==> src/rtl/npu_neuron_pe_pkg.sv <==
// npu_neuron_pe_pkg: FSM state encoding shared by the neuron processing element.
package npu_neuron_pe_pkg;
  typedef enum logic [2:0] {S_IDLE, S_ACCUM, S_BIAS, S_REQ, S_OUT_WAIT} state_t;
endpackage

==> src/rtl/npu_mac_sat.sv <==
// npu_mac_sat: product / bias accumulate saturating at ACC_WIDTH, sticky overflow cleared on load.
module npu_mac_sat #(
  parameter int DATA_WIDTH    = 8,
  parameter int NUM_FRAC_BITS = 5,
  parameter int ACC_WIDTH     = 20
) (
  input  logic                  clk,
  input  logic                  rst,
  input  logic                  i_load,
  input  logic                  i_add,
  input  logic                  i_bias,
  input  logic [DATA_WIDTH-1:0] i_weight,
  input  logic [DATA_WIDTH-1:0] i_act,
  input  logic [DATA_WIDTH-1:0] i_bias_val,
  output logic [ACC_WIDTH-1:0]  o_acc,
  output logic                  o_ovf
);
  logic signed [2*DATA_WIDTH-1:0] w_prod;
  logic signed [ACC_WIDTH-1:0] w_addend, r_acc;
  logic signed [ACC_WIDTH:0] w_sum;
  logic w_sat, r_ovf;
  assign w_prod = $signed(i_weight) * $signed(i_act);
  // bias carries NUM_FRAC_BITS fractional bits, the accumulator twice that
  assign w_addend = i_bias ? ACC_WIDTH'($signed(i_bias_val)) <<< NUM_FRAC_BITS : ACC_WIDTH'(w_prod);
  assign w_sum = {w_addend[ACC_WIDTH-1], w_addend} + {r_acc[ACC_WIDTH-1], r_acc};
  assign w_sat = w_sum[ACC_WIDTH] ^ w_sum[ACC_WIDTH-1];
  assign o_acc = r_acc;
  assign o_ovf = r_ovf;
  always_ff @(posedge clk or negedge rst)
    if (!rst) begin
      r_acc <= '0;
      r_ovf <= 1'b0;
    end else if (i_load) begin
      r_acc <= w_addend;
      r_ovf <= 1'b0;
    end else if (i_add | i_bias) begin
      r_acc <= w_sat ? {w_sum[ACC_WIDTH], {(ACC_WIDTH-1){~w_sum[ACC_WIDTH]}}} : w_sum[ACC_WIDTH-1:0];
      r_ovf <= r_ovf | w_sat;
    end
endmodule

==> src/rtl/npu_neuron_pe.sv <==
// npu_neuron_pe: neuron PE - saturating MAC, channel bias, requantise, ReLU, max-pool, valid/ready output.
// Build option NPU_NEURON_ROUND_EN: round half-up on requantise instead of truncating.
module npu_neuron_pe
  import npu_neuron_pe_pkg::*;
#(
  parameter int DATA_WIDTH    = 8,
  parameter int NUM_FRAC_BITS = 5,
  parameter int ACC_WIDTH     = 20,
  parameter int POOL_SIZE     = 4,
  parameter int NUM_CH        = 32,
  parameter int ADDR_WIDTH    = 10,
  localparam int CH_W         = $clog2(NUM_CH)
) (
  input  logic                  clk,
  input  logic                  rst,
  input  logic                  mac_en,
  input  logic                  start_p,
  input  logic                  last_p,
  input  logic [DATA_WIDTH-1:0] weight_in,
  input  logic [DATA_WIDTH-1:0] act_in,
  input  logic                  relu_en,
  input  logic [CH_W-1:0]       ch_num,
  input  logic [ADDR_WIDTH-1:0] base_addr,
  input  logic                  addr_clr,
  output logic [CH_W-1:0]       bias_rd_addr,
  input  logic [DATA_WIDTH-1:0] bias_rd_data,
  output logic                  acc_ready,
  output logic                  out_valid,
  input  logic                  out_ready,
  output logic [ADDR_WIDTH-1:0] out_addr,
  output logic [DATA_WIDTH-1:0] out_data,
  output logic                  mac_overflow,
  output logic                  act_overflow,
  output logic                  protocol_err
);
  localparam int PW = (POOL_SIZE > 1) ? $clog2(POOL_SIZE) : 1;
  localparam logic signed [ACC_WIDTH:0] QMAX = (ACC_WIDTH+1)'(2 ** (DATA_WIDTH - 1) - 1);
  localparam logic signed [ACC_WIDTH:0] QMIN = ~QMAX;
`ifdef NPU_NEURON_ROUND_EN
  localparam logic signed [ACC_WIDTH:0] RND = (ACC_WIDTH+1)'(1) << (NUM_FRAC_BITS - 1);
`else
  localparam logic signed [ACC_WIDTH:0] RND = '0;
`endif
  state_t r_state, w_next;
  logic w_acc_ready, w_load, w_add, w_clip, w_emit, w_hold, w_accept, w_load_out;
  logic signed [ACC_WIDTH-1:0] w_acc;
  logic signed [ACC_WIDTH:0] w_rnd, w_shr;
  logic signed [DATA_WIDTH-1:0] w_q, w_r, w_pool, r_pool_max, r_out_data;
  logic [PW-1:0] r_pool_cnt;
  logic [ADDR_WIDTH-1:0] r_base, r_idx, r_out_addr, w_base_nx, w_idx_nx;
  logic r_base_pend, r_out_valid, r_act_ovf, r_proto_err;
  assign w_load = mac_en & start_p & w_acc_ready;
  assign w_add = mac_en & ~start_p & (r_state == S_ACCUM);
  npu_mac_sat #(
    .DATA_WIDTH(DATA_WIDTH),
    .NUM_FRAC_BITS(NUM_FRAC_BITS),
    .ACC_WIDTH(ACC_WIDTH)
  ) u_mac (
    .clk(clk),
    .rst(rst),
    .i_load(w_load),
    .i_add(w_add),
    .i_bias(r_state == S_BIAS),
    .i_weight(weight_in),
    .i_act(act_in),
    .i_bias_val(bias_rd_data),
    .o_acc(w_acc),
    .o_ovf(mac_overflow)
  );
  assign w_rnd = {w_acc[ACC_WIDTH-1], w_acc} + RND;
  assign w_shr = w_rnd >>> NUM_FRAC_BITS;
  assign w_clip = (w_shr > QMAX) | (w_shr < QMIN);
  assign w_q = (w_shr > QMAX) ? DATA_WIDTH'(QMAX) : (w_shr < QMIN) ? DATA_WIDTH'(QMIN) : w_shr[DATA_WIDTH-1:0];
  assign w_r = (relu_en & w_q[DATA_WIDTH-1]) ? '0 : w_q;
  assign w_pool = (r_pool_cnt == '0 || w_r > r_pool_max) ? w_r : r_pool_max;
  assign w_emit = (r_state == S_REQ) & (r_pool_cnt == PW'(POOL_SIZE - 1));
  assign w_hold = r_out_valid & ~out_ready;
  assign w_accept = r_out_valid & out_ready;
  // a result waiting in OUT_WAIT sits in r_pool_max and moves out on the accept edge
  assign w_load_out = (w_emit & ~w_hold) | ((r_state == S_OUT_WAIT) & out_ready);
  assign w_base_nx = (addr_clr | (r_base_pend & w_load)) ? base_addr : r_base;
  assign w_idx_nx = addr_clr ? '0 : r_idx + ADDR_WIDTH'(w_accept);
  assign bias_rd_addr = ch_num;
  assign acc_ready = w_acc_ready;
  assign out_valid = r_out_valid;
  assign out_addr = r_out_addr;
  assign out_data = r_out_data;
  assign act_overflow = r_act_ovf;
  assign protocol_err = r_proto_err;
  always_comb begin
    w_next = r_state;
    w_acc_ready = 1'b0;
    case (r_state)
      S_IDLE: begin
        w_acc_ready = 1'b1;
        if (mac_en & start_p) w_next = last_p ? S_BIAS : S_ACCUM;
      end
      S_ACCUM: begin
        w_acc_ready = 1'b1;
        if (mac_en & last_p) w_next = S_BIAS;
      end
      S_BIAS: w_next = S_REQ;
      S_REQ: w_next = (w_emit & w_hold) ? S_OUT_WAIT : S_IDLE;
      S_OUT_WAIT: w_next = out_ready ? S_IDLE : S_OUT_WAIT;
      default: w_next = S_IDLE;
    endcase
  end
  always_ff @(posedge clk or negedge rst)
    if (!rst) r_state <= S_IDLE;
    else r_state <= w_next;
  always_ff @(posedge clk or negedge rst)
    if (!rst) begin
      r_pool_max <= '0;
      r_pool_cnt <= '0;
      r_base <= '0;
      r_idx <= '0;
      r_base_pend <= 1'b1;
      r_out_valid <= 1'b0;
      r_out_data <= '0;
      r_out_addr <= '0;
      r_act_ovf <= 1'b0;
      r_proto_err <= 1'b0;
    end else begin
      r_base <= w_base_nx;
      r_idx <= w_idx_nx;
      r_base_pend <= addr_clr | (r_base_pend & ~w_load);
      r_out_valid <= w_load_out | w_hold;
      if (w_load_out) begin
        r_out_data <= (r_state == S_REQ) ? w_pool : r_pool_max;
        r_out_addr <= w_base_nx + w_idx_nx;
      end
      if (r_state == S_REQ) r_pool_max <= w_pool;
      r_pool_cnt <= addr_clr ? '0 : (r_state != S_REQ) ? r_pool_cnt : w_emit ? '0 : r_pool_cnt + PW'(1);
      r_act_ovf <= ~addr_clr & (r_act_ovf | ((r_state == S_REQ) & w_clip));
      r_proto_err <= ~addr_clr & (r_proto_err | (mac_en & start_p & ~w_acc_ready));
    end
endmodule
==> config.mk <==
export PLATFORM = ihp-sg13g2
export DESIGN_NAME = npu_neuron_pe
export DESIGN_NICKNAME = d
export VERILOG_FILES = /design/src/rtl/npu_neuron_pe_pkg.sv /design/src/rtl/npu_mac_sat.sv /design/src/rtl/npu_neuron_pe.sv
export SDC_FILE = /design/constraint.sdc
export NUM_CORES = 1
export LEC_CHECK = 0
export ABC_CLOCK_PERIOD_IN_PS = 8350
export BUFFER_PORTS_ARGS = -buffer_cell sg13g2_buf_2
export CAP_MARGIN = 30
export CORE_ASPECT_RATIO = 1.75
export CORE_MARGIN = 20
export CORE_UTILIZATION = 50
export DETAILED_ROUTE_END_ITERATION = 6
export PLACE_DENSITY = 0.68
export SLEW_MARGIN = 20
export SYNTH_ARGS = -nofsm -noshare
export SYNTH_HDL_FRONTEND = slang
export SYNTH_SLANG_ARGS = --single-unit
==> constraint.sdc <==
create_clock -name clk -period 8.35 [get_ports clk]
set_clock_uncertainty 0.05 [all_clocks]
set_input_delay 1.2525 -clock clk [delete_from_list [all_inputs] [get_ports clk]]
set_output_delay 1.2525 -clock clk [all_outputs]
set_load 0.02 [all_outputs]
==> results of run 1 <==
worst max-delay path, cell delays in order:
cell      delay, ps
buf_2           100
buf_1           150
buf_1           160
a22oi_1          80
o21ai_1         330
xor2_1          370
xnor2_1         190
a221oi_1        170
nand3_1         160
xor2_1          170
a221oi_1        130
a221oi_1        400
a21oi_1         150
o21ai_1         110
nand3_1         220
o21ai_1          80
nand3_1         200
or2_1           170
o21ai_1         120
a21oi_2         170
nor2_2          240
buf_1           230
nand2_1         130
a22oi_1         100
a22oi_1          70
power groups by stage:
stage          Sequential (mW)  Clock (mW)  Combinational, mW
5_1_grt                  0.723       0.433               1.50
3_5_place_dp             0.716           0               1.32
3_3_place_gp             0.714           0               1.30
4_1_cts                  0.713       0.415               1.33
2_1_floorplan            0.697           0               1.10
6_report                 0.712       0.411               1.34
cell usage in the layout, fill, tap and decap left out, drive strengths merged:
cell type / instances
nand2: 175
nor3: 35
o21ai: 154
or3: 11
xor2: 42
or4: 4
and2: 40
mux2: 34
or2: 21
xnor2: 92
a22oi: 55
nor2b: 20
a21o: 28
and4: 16
nand2b: 34
nand4: 25
and3: 15
nand3b: 6
nor2: 111
nand3: 54
nor4: 16
a21oi: 100
dfrbpq: 76
inv: 53
buf: 178
a221oi: 26
final cells by class:
type                    instances  area (µm²)
multi-input cells            1114       11300
fillers                      1913       14800
flip-flops and latches         76        3720
clock buffers                  25         764
inverters                      49         267
repair buffers                153        1230
clock inverters                 4        21.8
routing by layer:
| layer | GRT usage (%) | up-vias |
|---|---|---|
| Metal5 | 0 | - |
| Metal4 | 0.100 | 0 |
| Metal3 | 10.8 | 315 |
| Metal2 | 26.8 | 4261 |
| Metal1 | - | 4887 |
final timing paths:
| check | to |
|---|---|
| min in group asynchronous | r_pool_max[2] |
| max in group asynchronous | u_mac.o_acc[13] |
| setup reg to reg | u_mac.o_acc[10] |
| hold reg to reg | out_addr[3] |
| hold / removal | out_addr[3] |
| setup / recovery | u_mac.o_acc[8] |
flip-flops by register name, indices dropped and copies added (netlist names):
signal,flops
r_base,10
r_idx,10
u_mac.o_acc,20
out_addr,10
protocol_err,1
r_state,3
r_base_pend,1
out_valid,1
act_overflow,1
u_mac.o_ovf,1
r_pool_max,8
r_pool_cnt,2
out_data,8
through the flow:
stage	hold WS, ps	utilization [%]	setup WS (ps)	cell area, µm²	power (mW)
floorplan	223	-	3830	16500	1.80
global placement	221	51.5	2700	16600	2.02
detailed placement	225	51.5	2580	16600	2.04
CTS	232	53.9	2890	17300	2.45
global route	248	53.9	2300	17300	2.65
finish	230	53.9	2780	17300	2.46
logic make-up (layout without fill, tap and decap cells):
| kind of cell | after synthesis | after routing | synth area share (%) |
|---|---|---|---|
| AO/OA/AOI/OAI | 363 | 363 | 22.2 |
| XOR/XNOR | 134 | 134 | 11.8 |
| buffers and inverters | 169 | 231 | 8.90 |
| flip-flops | 76 | 76 | 22.5 |
| multiplexers | 34 | 34 | 3.73 |
| AND/OR/NAND/NOR | 583 | 583 | 30.9 |
==> Flow_metrics.wiki, run 1 <==
{| class="wikitable"
! Metric !! Value
|-
| Top sig layer || Metal4
|-
| Wire length per cell || ~23 µm
|-
| Overflow left after global routing || 0
|-
| Setup-failing EPs final || 0
|-
| Data required time of the critical path || between 8000 and 9000 ps
|-
| Final count of pins violating max slew || 0
|-
| Longest Clk Path Bufs || 3
|-
| Warnings from Yosys || 1
|-
| Total number of clock tree sinks || 76
|-
| Synthesized area per cell || about 12 µm²
|-
| Number of antenna diodes || 0
|-
| Fraction of post-synthesis cell area in the top cell type by area || a little under a quarter
|-
| First-pass detailed-route iteration total || 4
|-
| Area Overhead vs Synth || 4.88%
|-
| Worst hold path type || flip-flop to flip-flop
|-
| Leading cell types by total area after synthesis || dfrbpq_1 (23%), o21ai_1 (8.4%), xnor2_1 (8.1%)
|-
| Switching pwr || approximately 1000 µW
|-
| Max Fanout on Critical Path || 8
|-
| FP Rows || 62
|-
| Horizontal die dimension || between 150 and 200 µm
|-
| Highest Clock Rate || roughly 180 MHz
|-
| Clock network fraction of design power || 16.7%
|-
| Clock edge transition at the registers on the reported setup and hold paths || around 20 ps
|-
| Cell count after synthesis || around 1400
|-
| Number of ports placed on the die boundary || 75
|-
| Count of cells along the worst hold path || 2
|-
| Cell Int Power || ~1.5 mW
|-
| Result of the run || complete, no violations
|-
| Combinational fraction of design power || between 50% and 60%
|-
| Largest net degree at the start of global routing || 9
|-
| GR Util All Layers || under 10%
|-
| Total negative slack || 0 ps
|-
| Pins over their fanout limit || 0
|-
| Amount of wire on Metal4 after detailed routing || 2000 µm
|-
| Fraction of the cycle the final worst path needs || 66.7%
|-
| Switching Share || just over 40%
|-
| Post-route minimum period || approximately 5600 ps
|-
| TritonCTS clock tree || done
|-
| Power per standard cell area || around 140 nW/µm²
|-
| Synth cell types || 34
|-
| Seq/Total Area, Yosys || between 20% and 30%
|-
| Commonest cells post-synth || nand2_1 (168), o21ai_1 (154), nor2_1 (109), a21oi_1 (94), xnor2_1 (92)
|-
| Hold violation total from the final report || 0
|-
| Setup repair after global routing missed its margin || false
|-
| Post-synthesis instance area || roughly 17000 µm²
|-
| Reg-to-Reg Start || r_state[1]
|-
| Critical Path End Type || flip-flop
|-
| Routed WL || approximately 33000 µm
|-
| Endpoint arrival time on the critical path || 5670 ps
|-
| HPWL after detailed placement || between 20000 and 30000 µm
|-
| Leakage || about 1000 nW
|-
| Post-CTS resize count || 0
|-
| Total of hold buffers inserted after clock tree synthesis || 0
|-
| Worst-skew pair later-pin latency || ~280 ps
|-
| Post-detailed-route count of antenna-violating nets || 0
|-
| Worst Reg2Reg Path Length in Cells || 22
|-
| Vias per Instance || ~6.7
|-
| R2R Setup Slk || ~4300 ps
|-
| Normalized max-slew margin || 81.5%
|-
| Area of the core || between 30000 and 40000 µm²
|-
| Overall die height || 281 µm
|-
| Number of clock buffers inserted by TritonCTS || 25
|-
| Post-CTS Setup Bufs || 0
|-
| Worst min-delay path startpoint || out_addr[3]
|-
| Share of power burned in registers || approximately 29%
|-
| Vias in the first global route || approximately 8600
|-
| Inserted tap cell count || 0
|-
| Max VDD drop || roughly 6600 µV
|-
| Effective utilization at floorplan || a little over 50%
|-
| Antenna violations before repair || 0
|-
| Total via count in the routed design || between 9000 and 10000
|-
| Non-filler cells, final || ~1400
|-
| Post-Syn Nets || 1406
|-
| Max-Cap Viols || 0
|-
| Metal2 Routed Length || 19100 µm
|-
| Type of origin of the critical path || primary input
|-
| Starting DRT DRC Count || around 600
|-
| Wire length on Metal3 || between 10000 and 15000 µm
|-
| Yosys top cell by area || dfrbpq_1
|-
| Number of nets in the finished design || ~1500
|-
| Count of input and output buffers || between 60 and 70
|-
| Share of layout cells above drive strength 1 || 7.46%
|-
| Worst slew pin tran || 463 ps
|-
| Area enclosed by the die boundary || between 40000 and 50000 µm²
|-
| Placed cells || roughly 1400
|-
| Root Buffer Master || buf_8
|-
| Maximum level of the CTS H-tree || 4
|-
| Drt drc || 0
|-
| First-pass GRT wire length || between 50000 and 60000 µm
|-
| Top flip-flop cell by instance count after synthesis || dfrbpq_1
|-
| Count of state elements after synthesis || 76
|-
| Final GP Congestion || slightly below 0.5
|-
| Worst setup path category || primary input to flip-flop
|-
| Most repeated cell in the gate-level netlist after synthesis || nand2_1
|-
| Startpoint of the worst setup timing path || weight_in[2]
|}
(Power assumes the default switching activity.)
==> run 2: changes to the inputs <==
--- a/config.mk
+++ b/config.mk
@@ -5,14 +5,15 @@
 export SDC_FILE = /design/constraint.sdc
 export NUM_CORES = 1
 export LEC_CHECK = 0
-export ABC_CLOCK_PERIOD_IN_PS = 8350
+export ABC_AREA = 1
+export ABC_CLOCK_PERIOD_IN_PS = 4750
 export BUFFER_PORTS_ARGS = -buffer_cell sg13g2_buf_2
 export CAP_MARGIN = 30
 export CORE_ASPECT_RATIO = 1.75
 export CORE_MARGIN = 20
 export CORE_UTILIZATION = 50
 export DETAILED_ROUTE_END_ITERATION = 6
-export PLACE_DENSITY = 0.68
+export PLACE_DENSITY = 0.72
 export SLEW_MARGIN = 20
 export SYNTH_ARGS = -nofsm -noshare
 export SYNTH_HDL_FRONTEND = slang
==> constraint.sdc (replaced) <==
create_clock -name clk -period 4.75 [get_ports clk]
set_clock_uncertainty 0.05 [all_clocks]
set_input_delay 0.7125 -clock clk [delete_from_list [all_inputs] [get_ports clk]]
set_output_delay 0.7125 -clock clk [all_outputs]
set_load 0.02 [all_outputs]
==> Flow_metrics.wiki, run 2 <==
{| class="wikitable"
! Metric !! Value
|-
| Result of the run || finished, violations left
|-
| Failing checks || max-fanout violations
|-
| Fraction of the cycle the final worst path needs || a little under nine tenths
|-
| Hold EP || protocol_err
|-
| Slowest stage cell on the critical path || buf_1
|-
| Post-Syn Nets || 1215 (-14%)
|-
| Post-route minimum period || ~4000 ps
|-
| TritonCTS clock tree || done
|-
| Max VDD drop || 13300 µV (+100%)
|-
| Overall die height || 261 µm (-7.0%)
|-
| Count of cells along the worst hold path || 2 (unchanged)
|-
| Synthesized area per cell || 11.9 µm² (-1.9%)
|-
| Worst slew pin tran || 315 ps (-148 ps)
|-
| Startpoint of the worst setup timing path || weight_in[3]
|-
| Amount of wire on Metal4 after detailed routing || 1170 µm (-42%)
|-
| Worst-skew pair later-pin latency || 300 ps (+20 ps)
|-
| Cell count after synthesis || 1168 (-14%)
|-
| Hold violation total from the final report || 0 (unchanged)
|-
| Total negative slack || 0 ps (unchanged)
|-
| Post-CTS resize count || 0 (unchanged)
|-
| Vias per Instance || 5.56 (-17%)
|-
| Highest-count cells in the layout ignoring fill and taps || nand2_1 (243), inv_1 (137), xnor2_1 (92), nand3_1 (90), nor2_1 (86)
|-
| Count of state elements after synthesis || 76 (unchanged)
|-
| Post-synthesis instance area || 13900 µm² (-16%)
|-
| FP Rows || 57 (-8.1%)
|-
| Power per standard cell area || 273 nW/µm² (+92%)
|-
| Maximum level of the CTS H-tree || 4 (unchanged)
|-
| Final count of pins violating max slew || 0 (unchanged)
|-
| Worst Reg2Reg Path Length in Cells || 36 (+64%)
|-
| Max-Cap Viols || 0 (unchanged)
|-
| Root Buffer Master || buf_8
|-
| Share of layout cells above drive strength 1 || 14.4% (+6.9 points)
|-
| Data required time of the critical path || 4870 ps (-3580 ps)
|-
| Worst hold slack || 236 ps (+6.66 ps)
|-
| First-pass detailed-route iteration total || 5 (+1)
|-
| Post-placement setup slack || 392 ps (-2190 ps)
|-
| Horizontal die dimension || 166 µm (-6.3%)
|-
| Wire length per cell || 19.1 µm (-18%)
|-
| Fin worst setup slack || 681 ps (-2100 ps)
|-
| Reg-to-Reg Start || r_state[1]
|-
| Endpoint arrival time on the critical path || 4190 ps (-1480 ps)
|-
| Max Fanout on Critical Path || 8 (unchanged)
|-
| Longest Clk Path Bufs || 2 (-1)
|-
| Number of nets in the finished design || 1295 (-12%)
|-
| Setup-failing EPs final || 0 (unchanged)
|-
| Vias in the first global route || 6659 (-23%)
|-
| Post-detailed-route count of antenna-violating nets || 0 (unchanged)
|-
| Pins over their fanout limit || 1 (+1)
|-
| First-pass GRT wire length || 39300 µm (-26%)
|-
| Commonest cells post-synth || nand2_1 (243), inv_1 (133), xnor2_1 (92), nand3_1 (90), nor2_1 (86)
|-
| Number of flip-flops in the largest register || 20 (unchanged)
|-
| Core Util, Final || 55.1% (+1.2 points)
|-
| Clock network fraction of design power || 17.7% (+1.0 points)
|-
| Type of origin of the critical path || primary input
|-
| Leakage || 822 nW (-18%)
|-
| Number of antenna diodes || 0 (unchanged)
|-
| Worst min-delay path startpoint || protocol_err
|-
| Largest net degree at the start of global routing || 17 (+8)
|-
| HPWL after detailed placement || 20000 µm (-27%)
|-
| Fraction of post-synthesis cell area in the top cell type by area || 26.7% (+4.2 points)
|-
| Synth cell types || 35 (+2.9%)
|-
| Wire length on Metal3 || 8900 µm (-25%)
|-
| Delay-heaviest family, CP || simple AND/OR/NAND/NOR gates
|-
| Most repeated cell in the gate-level netlist after synthesis || nand2_1
|-
| Combinational fraction of design power || 53.7% (-0.6 points)
|-
| R2R Setup Slk || 1130 ps (-3160 ps)
|-
| Number of ports placed on the die boundary || 75 (unchanged)
|-
| Most frequent standard cell in the layout excluding fill and tap cells || nand2_1
|-
| Post-CTS Setup Bufs || 0 (unchanged)
|-
| Critical Path End Type || flip-flop
|-
| Top flip-flop cell by instance count after synthesis || dfrbpq_1
|-
| Area of the core || 27100 µm² (-16%)
|-
| Total of hold buffers inserted after clock tree synthesis || 0 (unchanged)
|-
| Stage delay of the slowest cell on the critical path || 220 ps (-180 ps)
|-
| Clock edge transition at the registers on the reported setup and hold paths || 30 ps (about the same)
|-
| Total number of clock tree sinks || 76 (unchanged)
|-
| Overflow left after global routing || 0 (unchanged)
|-
| Total via count in the routed design || 6946 (-27%)
|-
| Inserted tap cell count || 0 (unchanged)
|-
| Area enclosed by the die boundary || 43400 µm² (-13%)
|-
| Setup repair after global routing missed its margin || false
|-
| Normalized max-slew margin || 87.4% (+5.9 points)
|-
| GR Util All Layers || 7.50% (-1.5 points)
|-
| Share of power burned in registers || 28.6% (-0.4 points)
|-
| Antenna violations before repair || 0 (unchanged)
|-
| Warnings from Yosys || 1 (unchanged)
|-
| Effective utilization at floorplan || 51.5% (+0.076 points)
|-
| Drt drc || 0 (unchanged)
|-
| Crit Reg-Reg Endpoint || u_mac.o_acc[9]
|-
| Seq/Total Area, Yosys || 26.7% (+4.2 points)
|-
| Highest Clock Rate || between 200 and 250 MHz
|-
| Metal2 Routed Length || 13800 µm (-28%)
|-
| Starting DRT DRC Count || 328 (-45%)
|-
| Cell Int Power || 2.50 mW (+71%)
|-
| Count of input and output buffers || 64 (unchanged)
|-
| Switching pwr || 1.57 mW (+58%)
|-
| Leading cell types by total area after synthesis || dfrbpq_1 (27%), nand2_1 (13%), xnor2_1 (9.6%)
|-
| Yosys top cell by area || dfrbpq_1
|-
| Worst hold path type || flip-flop to flip-flop
|-
| Buf/Inv on CP || 3 (-1)
|-
| CP most frequent cell || nand2_2
|-
| Area Overhead vs Synth || 7.09%
|-
| Switching Share || 38.6% (-1.9 points)
|-
| Routed WL || 23900 µm (-28%)
|-
| Final GP Congestion || 0.525 (+6.1%)
|-
| Worst setup path category || primary input to flip-flop
|-
| Number of clock buffers inserted by TritonCTS || 17 (-32%)
|}
[run 2: cell count changes in the layout (fill, tap and decap cells not counted), moves of 36 or more]
cell,delta
a22oi_1,-46
buf_1,-46
inv_1,+84
nand2_1,+75
nand2_2,+66
nand3_1,+36
o21ai_1,-85
[run 2: worst max path at each step]
stage	to	slack, ps	cells past startpoint
CTS	u_mac.o_acc[9]	670	39
global placement	u_mac.o_acc[2]	480	38
finish	u_mac.o_acc[9]	680	39
global route	u_mac.o_acc[5]	280	41
detailed placement	u_mac.o_acc[2]	390	39
floorplan	u_mac.o_acc[16]	1140	33
[run 2: logic make-up (layout without fill, tap and decap cells)]
family | after synthesis | in the layout | share of synthesized area [%]
and+or+nand+nor | 586 | 586 | 35.2
muxes | 12 | 12 | 1.56
AOI/OAI and AO/OA | 169 | 169 | 11.8
buffers and inverters | 191 | 273 | 10.8
DFF | 76 | 76 | 26.7
xor gates and xnor gates | 134 | 134 | 13.9
[run 2: metrics by stage]
step           instance area [µm²]  power [mW]  instances
3_3_place_gp                 14200        3.31       1229
6_report                     14900        4.07       1250
2_1_floorplan                13900        3.05       1168
5_1_grt                      14900        4.41       1250
3_5_place_dp                 14200        3.35       1229
4_1_cts                      14900        4.08       1250
[run 2: per-layer routing]
layer	part of all wire, %	vias up	track usage [%]
Metal5	0	-	0
Metal4	4.9	0	0.196
Metal3	37	147	9.94
Metal2	58	2905	21.2
Metal1	-	3894	-
[run 2: power groups by stage]
stage,clock (mW),combinational [mW],sequential [mW]
final,0.721,2.19,1.16
after global routing,0.753,2.48,1.18
after CTS,0.731,2.19,1.17
after detailed placement,0,2.18,1.17
after global placement,0,2.14,1.17
after floorplan,0,1.90,1.15
[run 2: cell type report]
cell class,count,area (µm²)
Clock buffer,17,749
Clock inverter,4,21.8
Fill cell,1646,12200
Inverter,145,829
Multi-Input combinational cell,901,8720
Sequential cell,76,3720
Timing Repair Buffer,107,893
[run 2: worst reg2reg max path, delay by kind of cell (launching register included)]
family | cells | stage delay [ps]
DFF | 1 | 180
AOI/OAI and AO/OA | 5 | 670
buffers and inverters | 5 | 620
and+or+nand+nor | 26 | 1970
==> run 3: changes to the inputs <==
--- a/config.mk
+++ b/config.mk
@@ -6,14 +6,14 @@
 export NUM_CORES = 1
 export LEC_CHECK = 0
 export ABC_AREA = 1
-export ABC_CLOCK_PERIOD_IN_PS = 4750
+export ABC_CLOCK_PERIOD_IN_PS = 4500
 export BUFFER_PORTS_ARGS = -buffer_cell sg13g2_buf_2
 export CAP_MARGIN = 30
 export CORE_ASPECT_RATIO = 1.75
 export CORE_MARGIN = 20
 export CORE_UTILIZATION = 50
 export DETAILED_ROUTE_END_ITERATION = 6
-export PLACE_DENSITY = 0.72
+export PLACE_DENSITY = 0.69
 export SLEW_MARGIN = 20
 export SYNTH_ARGS = -nofsm -noshare
 export SYNTH_HDL_FRONTEND = slang
==> constraint.sdc (replaced) <==
create_clock -name clk -period 4.5 [get_ports clk]
set_clock_uncertainty 0.05 [all_clocks]
set_input_delay 0.675 -clock clk [delete_from_list [all_inputs] [get_ports clk]]
set_output_delay 0.675 -clock clk [all_outputs]
set_load 0.02 [all_outputs]
==> Flow_metrics.wiki, run 3 (synthesized netlist as in run 2, its figures left out) <==
{| class="wikitable"
! Metric !! Value
|-
| Starting DRT DRC Count || 306 (-6.7%)
|-
| First-pass GRT wire length || 39300 µm (+0.20%)
|-
| Worst hold slack || 245 ps (+9.00 ps)
|-
| Drt drc || 0 (unchanged)
|-
| Post-CTS resize count || 0 (unchanged)
|-
| Worst setup path category || primary input to flip-flop
|-
| Number of nets in the finished design || 1298 (+0.23%)
|-
| Stage delay of the slowest cell on the critical path || 200 ps (-20 ps)
|-
| Startpoint of the worst setup timing path || weight_in[3]
|-
| Result of the run || finished, violations left
|-
| Wire length on Metal3 || 8780 µm (-1.4%)
|-
| Crit path capture || u_mac.o_acc[13]
|-
| Post-CTS Setup Bufs || 0 (unchanged)
|-
| Horizontal die dimension || 166 µm (unchanged)
|-
| Final count of pins violating max slew || 0 (unchanged)
|-
| Placed cells || 1232 (+0.24%)
|-
| Max-Cap Viols || 0 (unchanged)
|-
| Normalized max-slew margin || 86.4% (-1.0 points)
|-
| Leakage || 813 nW (-1.0%)
|-
| Number of antenna diodes || 0 (unchanged)
|-
| Total number of clock tree sinks || 76 (unchanged)
|-
| HPWL after detailed placement || 20000 µm (about the same)
|-
| Max Fanout on Critical Path || 7 (-1)
|-
| Worst slew pin tran || 342 ps (+26.2 ps)
|-
| Share of power burned in registers || 28.6% (about the same)
|-
| Amount of wire on Metal4 after detailed routing || 1220 µm (+4.4%)
|-
| Worst-skew pair later-pin latency || 290 ps (about the same)
|-
| Overall die height || 261 µm (unchanged)
|-
| Pins over their fanout limit || 1 (unchanged)
|-
| Longest Clk Path Bufs || 2 (unchanged)
|-
| Count of cells along the worst hold path || 2 (unchanged)
|-
| Area of combinational cells with multiple inputs || 8720 µm² (unchanged)
|-
| Clock edge transition at the registers on the reported setup and hold paths || 30 ps (about the same)
|-
| Clock network fraction of design power || 17.5% (-0.2 points)
|-
| Overflow left after global routing || 0 (unchanged)
|-
| Reg-to-Reg Start || r_state[1]
|-
| R2R Setup Slk || 1000 ps (-130 ps)
|-
| Final GP Congestion || 0.522 (-0.50%)
|-
| Vias in the first global route || 6759 (+1.5%)
|-
| Count of input and output buffers || 64 (unchanged)
|-
| Type of origin of the critical path || primary input
|-
| Data required time of the critical path || 4620 ps (-250 ps)
|-
| Area of the core || 27100 µm² (unchanged)
|-
| Share of layout cells above drive strength 1 || 14.5% (+0.13 points)
|-
| Number of ports placed on the die boundary || 75 (unchanged)
|-
| Footprint of the flip-flops and latches || 3720 µm² (unchanged)
|-
| Antenna violations before repair || 0 (unchanged)
|-
| GR Util All Layers || 7.50% (unchanged)
|-
| Inserted tap cell count || 0 (unchanged)
|-
| Failing checks || max-fanout violations
|-
| Area enclosed by the die boundary || 43400 µm² (unchanged)
|-
| Cell Int Power || 2.64 mW (+5.6%)
|-
| Highest-count cells in the layout ignoring fill and taps || nand2_1 (243), inv_1 (137), xnor2_1 (92), nand3_1 (90), nor2_1 (86)
|-
| Total via count in the routed design || 6928 (-0.26%)
|-
| Slowest stage cell on the critical path || buf_1
|-
| Endpoint arrival time on the critical path || 4030 ps (-160 ps)
|-
| Number of clock buffers inserted by TritonCTS || 17 (unchanged)
|-
| Core Util, Final || 55.2% (+0.094 points)
|-
| Switching pwr || 1.65 mW (+4.9%)
|-
| Switching Share || 38.5% (-0.17 points)
|-
| Routed WL || 23800 µm (-0.20%)
|-
| Number of flip-flops in the largest register || 20 (unchanged)
|-
| Critical Path End Type || flip-flop
|-
| FP Rows || 57 (unchanged)
|-
| First-pass detailed-route iteration total || 4 (-1)
|-
| Worst hold path type || flip-flop to flip-flop
|-
| Most frequent standard cell in the layout excluding fill and tap cells || nand2_1
|-
| Setup-failing EPs final || 0 (unchanged)
|-
| Fraction of the cycle the final worst path needs || slightly below 90%
|-
| TritonCTS clock tree || done
|-
| Setup repair after global routing missed its margin || false
|-
| Total negative slack || 0 ps (unchanged)
|-
| Power per standard cell area || 287 nW/µm² (+5.2%)
|-
| Post-route minimum period || just under 4000 ps
|-
| Area Overhead vs Synth || 7.27%
|-
| Non-filler cells, final || 1253 (+0.24%)
|-
| Highest Clock Rate || between 200 and 300 MHz
|-
| Vias per Instance || 5.53 (-0.50%)
|-
| Crit Reg-Reg Endpoint || u_mac.o_acc[13]
|-
| Maximum level of the CTS H-tree || 4 (unchanged)
|-
| Metal2 Routed Length || 13800 µm (+0.20%)
|-
| Post-detailed-route count of antenna-violating nets || 0 (unchanged)
|-
| Combinational fraction of design power || 53.9% (+0.2 points)
|-
| Root Buffer Master || buf_8
|-
| Wire length per cell || 19.0 µm (-0.44%)
|-
| Number of fill cells || 1673 (+1.6%)
|-
| Hold violation total from the final report || 0 (unchanged)
|-
| Max VDD drop || 13300 µV (+0.13%)
|-
| CP most frequent cell || nand2_2
|-
| Effective utilization at floorplan || 51.5% (unchanged)
|-
| Total of hold buffers inserted after clock tree synthesis || 0 (unchanged)
|-
| Largest net degree at the start of global routing || 17 (unchanged)
|-
| Worst Reg2Reg Path Length in Cells || 36 (unchanged)
|}
==> run 3: cell types whose count changed in the layout (fill, tap and decap cells not counted), sizes merged <==
cell	change
buf	+3
==> run 3: power groups by stage <==
| stage | logic (mW) | registers (mW) | clock network (mW) |
|---|---|---|---|
| detailed placement | 2.31 | 1.23 | 0 |
| finish | 2.31 | 1.23 | 0.752 |
| floorplan | 2.00 | 1.21 | 0 |
| CTS | 2.32 | 1.23 | 0.761 |
| global placement | 2.27 | 1.23 | 0 |
| global route | 2.62 | 1.24 | 0.791 |
==> run 3: worst min path at each step <==
stage,from,endpoint,slack [ps]
CTS,protocol_err,protocol_err,250
detailed placement,out_addr[2],out_addr[2],240
floorplan,r_base_pend,r_base_pend,230
global route,r_base_pend,r_base_pend,260
finish,protocol_err,protocol_err,250
global placement,protocol_err,protocol_err,240
==> run 3: worst max-delay path: cells and delay by family <==
| family | cells | cell delay, ps |
|---|---|---|
| buffers and inverters | 4 | 530 |
| and+or+nand+nor | 30 | 2170 |
| xor gates and xnor gates | 3 | 500 |
| AOI/OAI and AO/OA | 1 | 140 |
==> run 3: metrics by stage <==
step / power (mW) / worst slack [ps] / instance area, µm²
6_report: 4.29 / 592 / 15000
5_1_grt: 4.66 / 154 / 15000
2_1_floorplan: 3.22 / 924 / 13900
3_5_place_dp: 3.54 / 303 / 14200
4_1_cts: 4.31 / 585 / 15000
3_3_place_gp: 3.50 / 390 / 14200
==> run 3: cell type report <==
type | instances | share of cell area, %
Clock buffer | 17 | 5.01
Timing Repair Buffer | 110 | 6.14
Inverter | 145 | 5.54
Multi-Input combinational cell | 901 | 58.3
Clock inverter | 4 | 0.146
Sequential cell | 76 | 24.9
==> run 3: routing by layer <==
layer	up-vias	share of wire, %	track usage (%)
Metal1	3902	-	-
Metal5	-	0	0
Metal2	2894	58	20.9
Metal4	0	5.1	0.454
Metal3	132	37	9.98
